===== config.mk =====
export PLATFORM = asap7
export DESIGN_NAME = graphic_update_scheduler
export DESIGN_NICKNAME = d
export VERILOG_FILES = /design/src/rtl/graphic_update_scheduler.sv
export SDC_FILE = /design/constraint.sdc
export NUM_CORES = 1
export LEC_CHECK = 0
export BUFFER_PORTS_ARGS = -buffer_cell BUFx3_ASAP7_75t_R
export CORE_ASPECT_RATIO = 2
export CORE_MARGIN = 2
export CORE_UTILIZATION = 30
export CORNER = BC
export CTS_CLUSTER_DIAMETER = 25
export DETAILED_ROUTE_END_ITERATION = 12
export PLACE_DENSITY = 0.52
export RECOVER_POWER = 50
export SYNTH_ARGS = -nofsm -noshare
export SYNTH_HDL_FRONTEND = slang
export SYNTH_SLANG_ARGS = --single-unit

===== constraint.sdc =====
# times in ps, capacitances in fF
create_clock -name CLK -period 740 [get_ports CLK]
set_clock_uncertainty 10 [all_clocks]
set_input_delay 111 -clock CLK [delete_from_list [all_inputs] [get_ports CLK]]
set_output_delay 111 -clock CLK [all_outputs]
set_load 10 [all_outputs]

===== src/rtl/graphic_update_scheduler.sv =====
// graphic_update_scheduler: vblank-gated sprite command FIFO; optional sticky OVERFLOW via GRAPHIC_SCHED_OVF_EN
module graphic_update_scheduler #(
    parameter int N_SPRITES = 16,
    parameter int DEPTH     = 8,
    parameter int V_ACTIVE  = 480,
    parameter int IW        = $clog2(N_SPRITES)
) (
    input  logic                 CLK,
    input  logic                 RST,
    input  logic                 CPU_WE,
    input  logic [IW-1:0]        CPU_INDEX,
    input  logic [31:0]          CPU_DATA,
    output logic                 CPU_FULL,
    input  logic [9:0]           SYS_Y,
    output logic [N_SPRITES-1:0] WRITE,
    output logic [31:0]          WRITE_DATA,
    output logic                 PENDING,
    output logic                 FRAME_COMMIT,
    output logic                 OVERFLOW
);
    localparam int AW = $clog2(DEPTH);
    localparam int CW = AW + 1;
    localparam logic [N_SPRITES-1:0] ONE = N_SPRITES'(1);

    typedef enum logic {IDLE, DRAIN} state_t;

    logic [IW+31:0]        mem_q [DEPTH];
    logic [AW-1:0]         wr_q, wr_d, rd_q, rd_d;
    logic [CW-1:0]         cnt_q, cnt_d, remain_q, remain_d;
    state_t                state_q, state_d;
    logic                  vblank, vblank_q, vb_edge, push, pop;
    logic [IW-1:0]         head_idx;
    logic [31:0]           head_data;
    logic [N_SPRITES-1:0]  write_q, write_d;
    logic [31:0]           wdata_q, wdata_d;
    logic                  commit_q, commit_d, pending_q, pending_d, full_q, full_d;

    // Next-state: FIFO bookkeeping, batch snapshot on the vblank edge, one pop per cycle while draining
    always_comb begin
        vblank    = SYS_Y >= 10'(V_ACTIVE);
        vb_edge   = vblank && !vblank_q;
        push      = CPU_WE && (cnt_q != CW'(DEPTH));
        pop       = state_q == DRAIN;
        {head_idx, head_data} = mem_q[rd_q];
        wr_d      = push ? wr_q + AW'(1) : wr_q;
        rd_d      = pop ? rd_q + AW'(1) : rd_q;
        cnt_d     = cnt_q + CW'(push) - CW'(pop);
        state_d   = pop ? (remain_q == CW'(1) ? IDLE : DRAIN)
                        : ((vb_edge && cnt_q != '0) ? DRAIN : IDLE);
        remain_d  = pop ? remain_q - CW'(1) : (vb_edge ? cnt_q : remain_q);
        write_d   = (pop && int'(head_idx) < N_SPRITES) ? ONE << head_idx : '0;
        wdata_d   = pop ? head_data : wdata_q;
        commit_d  = pop && remain_q == CW'(1);
        pending_d = cnt_d != '0;
        full_d    = cnt_d == CW'(DEPTH);
    end

    // Control state and registered outputs
    always_ff @(posedge CLK) begin
        if (RST) begin
            wr_q      <= '0;
            rd_q      <= '0;
            cnt_q     <= '0;
            remain_q  <= '0;
            state_q   <= IDLE;
            vblank_q  <= 1'b0;
            write_q   <= '0;
            wdata_q   <= '0;
            commit_q  <= 1'b0;
            pending_q <= 1'b0;
            full_q    <= 1'b0;
        end else begin
            wr_q      <= wr_d;
            rd_q      <= rd_d;
            cnt_q     <= cnt_d;
            remain_q  <= remain_d;
            state_q   <= state_d;
            vblank_q  <= vblank;
            write_q   <= write_d;
            wdata_q   <= wdata_d;
            commit_q  <= commit_d;
            pending_q <= pending_d;
            full_q    <= full_d;
        end
    end

    // FIFO storage; contents need no reset because the pointers do
    always_ff @(posedge CLK) begin
        if (push) mem_q[wr_q] <= {CPU_INDEX, CPU_DATA};
    end

`ifdef GRAPHIC_SCHED_OVF_EN
    logic ovf_q;
    // Sticky flag for writes dropped against a full FIFO
    always_ff @(posedge CLK) begin
        if (RST) ovf_q <= 1'b0;
        else if (CPU_WE && cnt_q == CW'(DEPTH)) ovf_q <= 1'b1;
    end
    assign OVERFLOW = ovf_q;
`else
    assign OVERFLOW = 1'b0;
`endif

    assign WRITE        = write_q;
    assign WRITE_DATA   = wdata_q;
    assign FRAME_COMMIT = commit_q;
    assign PENDING      = pending_q;
    assign CPU_FULL     = full_q;
endmodule


==> results of run 1 <==
## stage by stage
step | total power, mW | hold slack, ps
6_report | 2.97 | 26.2
3_5_place_dp | 2.42 | 26.3
3_3_place_gp | 2.41 | 26.0
4_1_cts | 2.98 | 26.5
2_1_floorplan | 2.33 | 25.3
5_1_grt | 3.07 | 27.3
## worst max-delay path by stage
stage,start,end,slack (ps),cells after the start
2_1_floorplan,CPU_WE,CPU_FULL,432,9
3_3_place_gp,CPU_WE,mem_q[4][10],350,7
3_5_place_dp,CPU_WE,mem_q[4][11],348,7
4_1_cts,cnt_q[0],mem_q[4][11],409,6
5_1_grt,register,WRITE_DATA[20],277,4
6_report,register,WRITE_DATA[18],292,4
## cells in the mapped netlist, types with 2 or more instances
master and instances:
INVx1 210, DFFHQNx1 358, BUFx4f 9, AO31x2 2
BUFx3 30, AND2x2 42, BUFx12f 6, AND5x1 5
OAI21x1 15, NAND2x1 302, OR5x1 2, AND3x1 19
BUFx6f 26, AND4x1 10, XOR2x2 3, OR3x1 76
NOR2x1 144, OR4x1 5, OA21x2 150, AO21x1 144
XNOR2x2 8, BUFx2 75, OA211x2 144, AO32x1 32
## cell type report
| type | count | area [um^2] | area share |
|---|---|---|---|
| multi-input cells | 1112 | 107 | 0.434 |
| repair buffers | 110 | 8.92 | 0.0362 |
| tie cells | 1 | 0.0437 | 0.000177 |
| clock buffers | 31 | 8.24 | 0.0334 |
| clock inverters | 2 | 0.219 | 0.000886 |
| inverters | 211 | 9.26 | 0.0375 |
| well taps | 292 | 8.51 | 0.0345 |
| flip-flops and latches | 358 | 104 | 0.423 |
## registers in the layout, summed over array words and instances (netlist names), named ones only
signal / count
mem_q: 288
WRITE_DATA: 32
WRITE: 16
cnt_q: 4
remain_q: 4
rd_q: 3
wr_q: 3
CPU_FULL: 1
FRAME_COMMIT: 1
PENDING: 1
pop: 1
vblank_q: 1
## cells by family (layout without fill, tap and decap cells)
family | after synthesis | count (layout)
AND/OR/NAND/NOR | 609 | 609
buffers and inverters | 357 | 354
XOR/XNOR | 11 | 11
adder cells (fa/ha/maj) | 1 | 1
AO/OA/AOI/OAI | 491 | 491
other | 1 | 1
flip-flops | 358 | 358
## worst max-delay path: stages, from the launching register on
cell and delay [ps]:
DFFHQNx1 174, BUFx6f 74, OA211x2 60, OR3x1 21, AO32x1 23
## power breakdown
group          leakage (nW)  internal, mW  total [mW]  switching, mW
Combinational          92.4         0.577        1.04          0.460
Clock                  8.30         0.315       0.574          0.260
Sequential             52.5          1.16        1.36          0.195
## routing by layer
layer	part of all wire	up-vias	global-route usage
M3	0.45	484	0.106
M1	-	5958	-
M4	0.071	47	0.0140
M7	0	-	0
M5	0.017	0	0.00815
M2	0.46	8308	0.139
M6	0	0	0
==> metrics.md, run 1 <==
| Metric | Value |
|---|---|
| Status | finished with violations |
| Failing checks | capacitance limit, slew limit |
| Worst slew margin | -0.244 |
| Cell count after placement | 2084 |
| M4 WL | around 350 um |
| Via count | 14797 |
| Worst Setup Start Kind | register |
| Min-Delay Endpoint | mem_q[0][3] |
| Worst slew pin tran | between 300 and 400 ps |
| First-pass GRT wire length | 7320 um |
| Pleak | 153 nW |
| Asr flop ratio synth | 0 |
| Total negative setup slack | 0 ps |
| Critical path endpoint category | register |
| Row count | 146 |
| Largest net degree at the start of global routing | around 130 |
| Share of layout cells above drive strength 1 | 0.272 |
| CTS Buf Count | 19 |
| Placed Area | between 200 and 250 um^2 |
| Unrepaired setup endpoints after global routing | no |
| Worst Path Arrival | 502 ps |
| Top post-synthesis cells by area | DFFHQNx1, NAND2x1, OA211x2, OA21x2, AO21x1 |
| Cts repair resizes | 0 |
| Routed vias/inst | 6.99 |
| Fin cells | 2117 |
| Synthesized instance count | between 1500 and 2000 |
| Avg WL per Cell | 2.31 um |
| CTS max path bufs | 3 |
| Post-DP HPWL | 2580 um |
| Tot GR Track Use | 0.0549 |
| R2R Path End | WRITE_DATA[18] |
| Max_cap viols | 3 |
| DR WL M3 | 2220 um |
| Pre-CTS WS | roughly 350 ps |
| Routed M2 length | 2230 um |
| Setup violations, final | 0 |
| Peak supply drop | 0.00353 V |
| Die height | ~44 um |
| Tmin final | 448 ps |
| Seq cells post-synth | 358 |
| DRT iter0 DRCs | approximately 310 |
| Commonest cells after routing, fill and taps aside | DFFHQNx1, NAND2x1, INVx1 |
| Main combinational cell family by area after synthesis | simple AND/OR/NAND/NOR gates |
| Slew Limit Fails | 163 |
| Port Buf Inserts | 94 |
| Sink Count | 358 |
| PnR worst setup slack | 292 ps |
| Vias in the first global route | 12876 |
| Routed WL | 4880 um |
| Most common cell after layout, fill and taps aside | DFFHQNx1 |
| Root buffer cell | BUFx8 |
| Final GP Congestion | 0.531 |
| GRT Residual Overflow | 0 |
| Adder-Cell Fraction of Synth Area | 0.000867 |
| Critical Path RT | 794 ps |
| PwrDens | ~12000 mW/mm^2 |
| Period utilization | 0.606 |
| Most used DFF post-synth | DFFHQNx1 |
| Setup bufs post-CTS | 0 |
| Post-synthesis compound-gate area fraction | 0.218 |
| Hold depth | 1 |
| Syn Area/Cell | 0.129 um^2 |
| Area share of the largest cell type after synthesis | 0.443 |
| Reg2Reg Depth | 4 |
| Fin. Hold Viols | 0 |
| Area delta synth->final | 4.76% |
| Fin area | 247 um^2 |
| Fillers | 3676 |
| Clock Latency Late Sink | 71 ps |
| DR pass1 iterations | 4 |
| Post-Syn Nets | between 1500 and 2000 |
| CTS clock-pin slew for the worst setup and hold paths | 14 ps |
| H-tree Lvls | 1 |
| Area leader, netlist | DFFHQNx1 |
| Simple-gate share of the synthesized area | 0.229 |
| Hold WC Path Type | reg -> reg |
| Post-layout util | 0.318 |
| Die footprint | 0.00104 mm^2 |
| Diode count | 0 |
| # DRC | 0 |
| Xor and xnor area share after synthesis | 0.00749 |
| Worst-path fanout max | 128 |
| Die width | 23.8 um |
| Internal reg-to-reg setup slack | 292 ps |
| Hold Startpoint | mem_q[0][3] |
| CTS tree | built |
| Yosys cell types | 35 |
| # nets final | 1863 |
| Core box area | 777 um^2 |
| Max frequency | 2230 MHz |
| YS warnings | 1 |
| Seq/Total Area, Yosys | 0.443 |
| Routed Antenna Nets | 0 |
| Mapped cell area | 236 um^2 |
| Hold buffer count at CTS | 0 |
| IO Count | between 100 and 150 |
| WS Path Type | reg -> reg |
| Initial Utilization | 0.303 |
(Power assumes the default switching activity.)
==> run 2: changes to the inputs <==
--- a/config.mk
+++ b/config.mk
@@ -12,7 +12,7 @@
 export CORNER = BC
 export CTS_CLUSTER_DIAMETER = 25
 export DETAILED_ROUTE_END_ITERATION = 12
-export PLACE_DENSITY = 0.52
+export PLACE_DENSITY = 0.54
 export RECOVER_POWER = 50
 export SYNTH_ARGS = -nofsm -noshare
 export SYNTH_HDL_FRONTEND = slang
==> constraint.sdc (replaced) <==
# times in ps, capacitances in fF
create_clock -name CLK -period 394 [get_ports CLK]
set_clock_uncertainty 10 [all_clocks]
set_input_delay 59.1 -clock CLK [delete_from_list [all_inputs] [get_ports CLK]]
set_output_delay 59.1 -clock CLK [all_outputs]
set_load 10 [all_outputs]
==> metrics.md, run 2 (synthesized netlist as in run 1, its figures left out) <==
| Metric | Value |
|---|---|
| IO Count | 101 (unchanged) |
| H-tree Lvls | 1 (unchanged) |
| DR pass1 iterations | 4 (unchanged) |
| Setup violations, final | 0 (unchanged) |
| Share of layout cells above drive strength 1 | 0.294 (+0.0218) |
| Period utilization | 0.833 (+0.228) |
| Largest net degree at the start of global routing | 110 (-15%) |
| Diode count | 0 (unchanged) |
| Unrepaired setup endpoints after global routing | no |
| CTS max path bufs | 3 (unchanged) |
| CTS tree | built |
| Max reg flops | 288 (unchanged) |
| Max_cap viols | 0 (-3) |
| Critical Path RT | 450 ps (-344 ps) |
| Worst Setup Start Kind | register |
| Post-DP HPWL | 2720 um (+5.4%) |
| # nets final | 1914 (+2.7%) |
| Largest stage delay, worst path | 81 ps (-93 ps) |
| Initial Utilization | 0.303 (unchanged) |
| Total negative setup slack | 0 ps (unchanged) |
| Post-layout util | 0.323 (+0.00512) |
| Largest Register | mem_q |
| Peak supply drop | 0.00582 V (+65%) |
| Final GP Congestion | 0.529 (-0.40%) |
| # DRC | 0 (unchanged) |
| Pleak | 157 nW (+2.4%) |
| PwrDens | 22000 mW/mm^2 (+83%) |
| Root buffer cell | BUFx8 |
| CTS clock-pin slew for the worst setup and hold paths | 16 ps (+2 ps) |
| Worst Path Arrival | 385 ps (-117 ps) |
| Hold slack final | 8.89 ps (-17.3 ps) |
| CP Cell Sequence | INVx1, OA31x2, AND4x1, BUFx2, NOR2x1, AO21x1 |
| Die width | 23.8 um (unchanged) |
| Slowest CP cell | BUFx2 |
| Max frequency | 3050 MHz (+36%) |
| Port Buf Inserts | 94 (unchanged) |
| Routed Antenna Nets | 0 (unchanged) |
| Sink Count | 358 (unchanged) |
| CTS Buf Count | 19 (unchanged) |
| Hold WC Path Type | in -> reg |
| Commonest cells after routing, fill and taps aside | DFFHQNx1, NAND2x1, INVx1 |
| WS Path Type | reg -> reg |
| DRT iter0 DRCs | 297 (-4.8%) |
| Row count | 146 (unchanged) |
| Vias in the first global route | 12968 (+0.71%) |
| Fin. Hold Viols | 0 (unchanged) |
| Core box area | 777 um^2 (unchanged) |
| Delay-heaviest family, CP | buffers and inverters |
| Worst slew pin tran | 247 ps (-151 ps) |
| First-pass GRT wire length | 7250 um (-1.0%) |
| Die height | 43.6 um (unchanged) |
| Tmin final | 328 ps (-120 ps) |
| Worst-path fanout max | 42 (-67%) |
| Slew Limit Fails | 0 (-100%) |
| Routed vias/inst | 6.86 (-1.8%) |
| GRT Residual Overflow | 0 (unchanged) |
| Status | finished clean |
| Most common cell after layout, fill and taps aside | DFFHQNx1 |
| Setup bufs post-CTS | 0 (unchanged) |
| WP buf/inv | 2 (+1) |
| Tot GR Track Use | 0.0536 (-0.00135) |
| Area delta synth->final | 6.45% |
| Critical path endpoint category | register |
| Worst slew margin | 0.227 (+0.471) |
| Avg WL per Cell | 2.20 um (-4.4%) |
| Overall power | 5.52 mW (+86%) |
| Clock Latency Late Sink | 69 ps (-2 ps) |
| Placed Area | 242 um^2 (+0.89%) |
| Routed WL | 4780 um (-2.1%) |
| Die footprint | 0.00104 mm^2 (unchanged) |
| Fillers | 3624 (-1.4%) |
| Fin area | 251 um^2 (+1.6%) |
| Via count | 14885 (+0.59%) |
run 2: repair_timing:
action                     4_1_cts  5_1_grt
hold endpoints to repair       294        0
setup endpoints to repair        0        0
hold buffers                    38        0
gates resized for setup          0        0
run 2: routing by layer:
metal	part of all wire	routed length, um	GRT usage	vias up
M1	-	-	-	6061
M2	0.47	2270	0.140	8310
M3	0.45	2140	0.101	477
M4	0.063	303	0.0121	37
M5	0.013	64	0.00781	0
M6	0	0	0	0
M7	0	0	0	-
run 2: metrics by stage:
step | setup slack [ps] | std cells
floorplan | 128 | 1828
global placement | 107 | 2097
detailed placement | 107 | 2097
CTS | 116 | 2169
global route | 52.2 | 2169
finish | 65.6 | 2169
run 2: layout make-up:
| type | count | area, um^2 | area share |
|---|---|---|---|
| multi-input combinational | 1112 | 107 | 0.428 |
| inverter | 211 | 9.26 | 0.0369 |
| clock buffer | 31 | 7.51 | 0.0299 |
| timing repair buffer | 161 | 13.4 | 0.0533 |
| sequential | 358 | 104 | 0.416 |
| tie | 1 | 0.0437 | 0.000174 |
| tap | 292 | 8.51 | 0.0340 |
| clock inverter | 3 | 0.321 | 0.00128 |
run 2: power by group:
| group | switching (mW) | internal (mW) | total (mW) |
|---|---|---|---|
| Sequential | 0.357 | 2.18 | 2.54 |
| Combinational | 0.881 | 1.08 | 1.96 |
| Clock | 0.486 | 0.532 | 1.02 |
run 2: path summary, 6_finish.rpt:
kind / startpoint / to / slack [ps] / cells past startpoint
max: cnt_q[2] / mem_q[2][16] / 66 / 6
min: CPU_DATA[16] / mem_q[2][16] / 9 / 3
max reg2reg: cnt_q[2] / mem_q[2][16] / 66 / 6
min reg2reg: mem_q[0][8] / mem_q[0][8] / 26 / 1
run 2: worst register-to-register path, stage delays in order (launching register included):
cell and delay (ps):
DFFHQNx1 58, INVx1 23, OA31x2 32, AND4x1 62, BUFx2 82, NOR2x1 40
AO21x1 19
==> run 3: changes to the inputs <==
--- a/config.mk
+++ b/config.mk
@@ -5,6 +5,7 @@
 export SDC_FILE = /design/constraint.sdc
 export NUM_CORES = 1
 export LEC_CHECK = 0
+export ABC_AREA = 1
 export BUFFER_PORTS_ARGS = -buffer_cell BUFx3_ASAP7_75t_R
 export CORE_ASPECT_RATIO = 2
 export CORE_MARGIN = 2
==> constraint.sdc (replaced) <==
# times in ps, capacitances in fF
create_clock -name CLK -period 290 [get_ports CLK]
set_clock_uncertainty 10 [all_clocks]
set_input_delay 43.5 -clock CLK [delete_from_list [all_inputs] [get_ports CLK]]
set_output_delay 43.5 -clock CLK [all_outputs]
set_load 10 [all_outputs]
==> metrics.md, run 3 <==
| Metric | Value |
|---|---|
| Status | finished clean |
| Final GP Congestion | 0.529 (-0.13%) |
| CTS max path bufs | 3 (unchanged) |
| Worst Path Arrival | 317 ps (-68 ps) |
| Commonest cells after routing, fill and taps aside | NAND2x1, DFFHQNx1, OA21x2 |
| Row count | 145 (-0.68%) |
| Die height | 43.3 um (-0.66%) |
| Setup bufs post-CTS | 0 (unchanged) |
| Most used DFF post-synth | DFFHQNx1 |
| Total negative setup slack | 0 ps (unchanged) |
| Die footprint | 0.00103 mm^2 (-1.3%) |
| DRT iter0 DRCs | 250 (-16%) |
| Share of layout cells above drive strength 1 | 0.303 (+0.00962) |
| Seq cells post-synth | 358 (unchanged) |
| Diode count | 0 (unchanged) |
| Slew Limit Fails | 0 (unchanged) |
| H-tree Lvls | 1 (unchanged) |
| Top post-synthesis cells by area | DFFHQNx1, NAND2x1, OA21x2, AO21x1, OAI21x1 |
| Pleak | 166 nW (+5.6%) |
| Cts repair resizes | 0 (unchanged) |
| Unrepaired setup endpoints after global routing | no |
| Pre-CTS WS | 29.7 ps (-77.7 ps) |
| DR WL M3 | 2740 um (+28%) |
| Hold WC Path Type | in -> reg |
| Post-DP HPWL | 3420 um (+26%) |
| Via count | 14986 (+0.68%) |
| Max reg flops | 288 (unchanged) |
| Root buffer cell | BUFx8 |
| Internal reg-to-reg setup slack | 22 ps (-44 ps) |
| PwrDens | 27000 mW/mm^2 (+23%) |
| Gr busiest metal | M3 |
| Seq/Total Area, Yosys | 0.450 (+0.00654) |
| Max frequency | 3730 MHz (+22%) |
| Avg WL per Cell | 2.39 um (+8.2%) |
| Clock Latency Late Sink | 70 ps (about the same) |
| Critical Path RT | 338 ps (-112 ps) |
| Global Route M2 Usage | 0.132 (-0.00813) |
| Syn Area/Cell | 0.133 um^2 (+3.0%) |
| Grt M3 use | 0.135 (+0.0344) |
| Period utilization | 0.926 (+0.0923) |
| Worst Setup Start Kind | register |
| IO Count | 101 (unchanged) |
| Vias in the first global route | 14320 (+10%) |
| Area leader, netlist | DFFHQNx1 |
| Fin. Hold Viols | 0 (unchanged) |
| Setup violations, final | 0 (unchanged) |
| Worst slew margin | 0.598 (+0.370) |
| Port Buf Inserts | 94 (unchanged) |
| Most common cell after layout, fill and taps aside | NAND2x1 |
| Synthesized instance count | 1749 (-4.3%) |
| Delay-heaviest family, CP | buffers and inverters |
| Count leader, synth | DFFHQNx1 |
| Routed vias/inst | 6.87 (+0.17%) |
| Sink Count | 358 (unchanged) |
| Min-Delay Endpoint | mem_q[0][33] |
| Hold depth | 4 (+1) |
| CP Cell Sequence | INVx2, BUFx2, AO21x1, AO21x1, NAND2x1, OAI21x1, OAI21x1 |
| Area delta synth->final | 10.4% |
| Critical path endpoint category | register |
| Initial Utilization | 0.302 (-0.000692) |
| Area share of the largest cell type after synthesis | 0.450 (+0.00654) |
| Routed M2 length | 2060 um (-9.5%) |
| Hold buffer count at CTS | 83 (+120%) |
| Largest Register | mem_q |
| Most instantiated cells after synthesis | DFFHQNx1, NAND2x1, OA21x2 |
| Largest stage delay, worst path | 57 ps (-24 ps) |
| CTS clock-pin slew for the worst setup and hold paths | 18 ps (+2 ps) |
| Largest net degree at the start of global routing | 52 (-53%) |
| Die width | 23.7 um (-0.60%) |
| CTS Buf Count | 18 (-1) |
| Tmin final | 268 ps (-59.9 ps) |
| Peak supply drop | 0.00697 V (+20%) |
| GRT Residual Overflow | 0 (unchanged) |
| CTS tree | built |
| Post-Syn Nets | 1799 (-4.2%) |
| Yosys cell types | 29 (-17%) |
| Max_cap viols | 0 (unchanged) |
| Core box area | 767 um^2 (-1.2%) |
| Worst slew pin tran | 129 ps (-118 ps) |
| PnR worst setup slack | 21.5 ps (-44.1 ps) |
| M4 WL | 317 um (+4.6%) |
| DR pass1 iterations | 3 (-1) |
| Hold Startpoint | CPU_INDEX[1] |
| YS warnings | 1 (unchanged) |
| # DRC | 0 (unchanged) |
| # nets final | 1930 (+0.84%) |
| R2R Path End | WRITE_DATA[7] |
| Global Route M4 Usage | 0.0116 (-0.000530) |
| Overall power | 6.92 mW (+25%) |
| Asr flop ratio synth | 0 (unchanged) |
| WS Path Type | reg -> reg |
| Worst-path fanout max | 33 (-21%) |
| Slowest CP cell | BUFx2 |
| Mapped cell area | 232 um^2 (-1.5%) |
| First-pass GRT wire length | 8060 um (+11%) |
| Routed WL | 5200 um (+8.8%) |
| WP buf/inv | 2 (unchanged) |
| Reg2Reg Depth | 7 (+1) |
| Routed Antenna Nets | 0 (unchanged) |
| Tot GR Track Use | 0.0604 (+0.00680) |
==> run 3: metal layers <==
layer,part of all wire,vias up
M4,0.061,64
M2,0.40,8362
M1,-,6038
M3,0.53,522
M7,0,-
M6,0,0
M5,0.016,0
==> run 3: worst max path at each step <==
stage	from	to	slack (ps)	cells past startpoint
finish	register	WRITE_DATA[7]	22	7
global route	register	WRITE_DATA[19]	12	7
CTS	cnt_q[1]	mem_q[6][9]	33	8
detailed placement	cnt_q[1]	mem_q[2][3]	30	8
global placement	cnt_q[1]	mem_q[2][5]	32	8
floorplan	cnt_q[0]	CPU_FULL	53	11
==> run 3: stage by stage <==
step / hold WS, ps / utilization / cell area, um^2 / std cells
final: 5.47 / 0.334 / 256 / 2180
after global routing: 2.36 / 0.334 / 256 / 2180
after CTS: 1.79 / 0.336 / 258 / 2180
after detailed placement: 34.0 / 0.318 / 244 / 2067
after global placement: 34.1 / 0.318 / 244 / 2067
after floorplan: 33.3 / - / 232 / 1749
==> run 3: cells by family (layout without fill, tap and decap cells) <==
kind of cell	after synthesis	in the layout	share of synthesized area
adder cells (fa/ha/maj)	1	1	0.000879
buffers and inverters	221	362	0.0651
AND/OR/NAND/NOR	494	494	0.195
AO/OA/AOI/OAI	670	670	0.286
other	1	1	0.000188
flip-flops	358	358	0.450
XOR/XNOR	4	4	0.00276
==> run 3: tightest hold or removal path, stage by stage <==
cell and delay, ps:
BUFx2 11, BUFx3 12, BUFx2 15, OA21x2 17
==> run 3: area by class of cell <==
cell class              count  area [um^2]
fillers                  3554          511
multi-input cells        1169          112
flip-flops and latches    358          104
repair buffers            237         19.5
well taps                 290         8.46
clock buffers              27         6.65
inverters                  95         4.23
clock inverters             3        0.744
tie cells                   1       0.0437
==> run 3: where the power goes <==
| group | internal [mW] | switching (mW) |
|---|---|---|
| clock network | 0.643 | 0.655 |
| logic | 1.19 | 1.28 |
| registers | 2.81 | 0.342 |
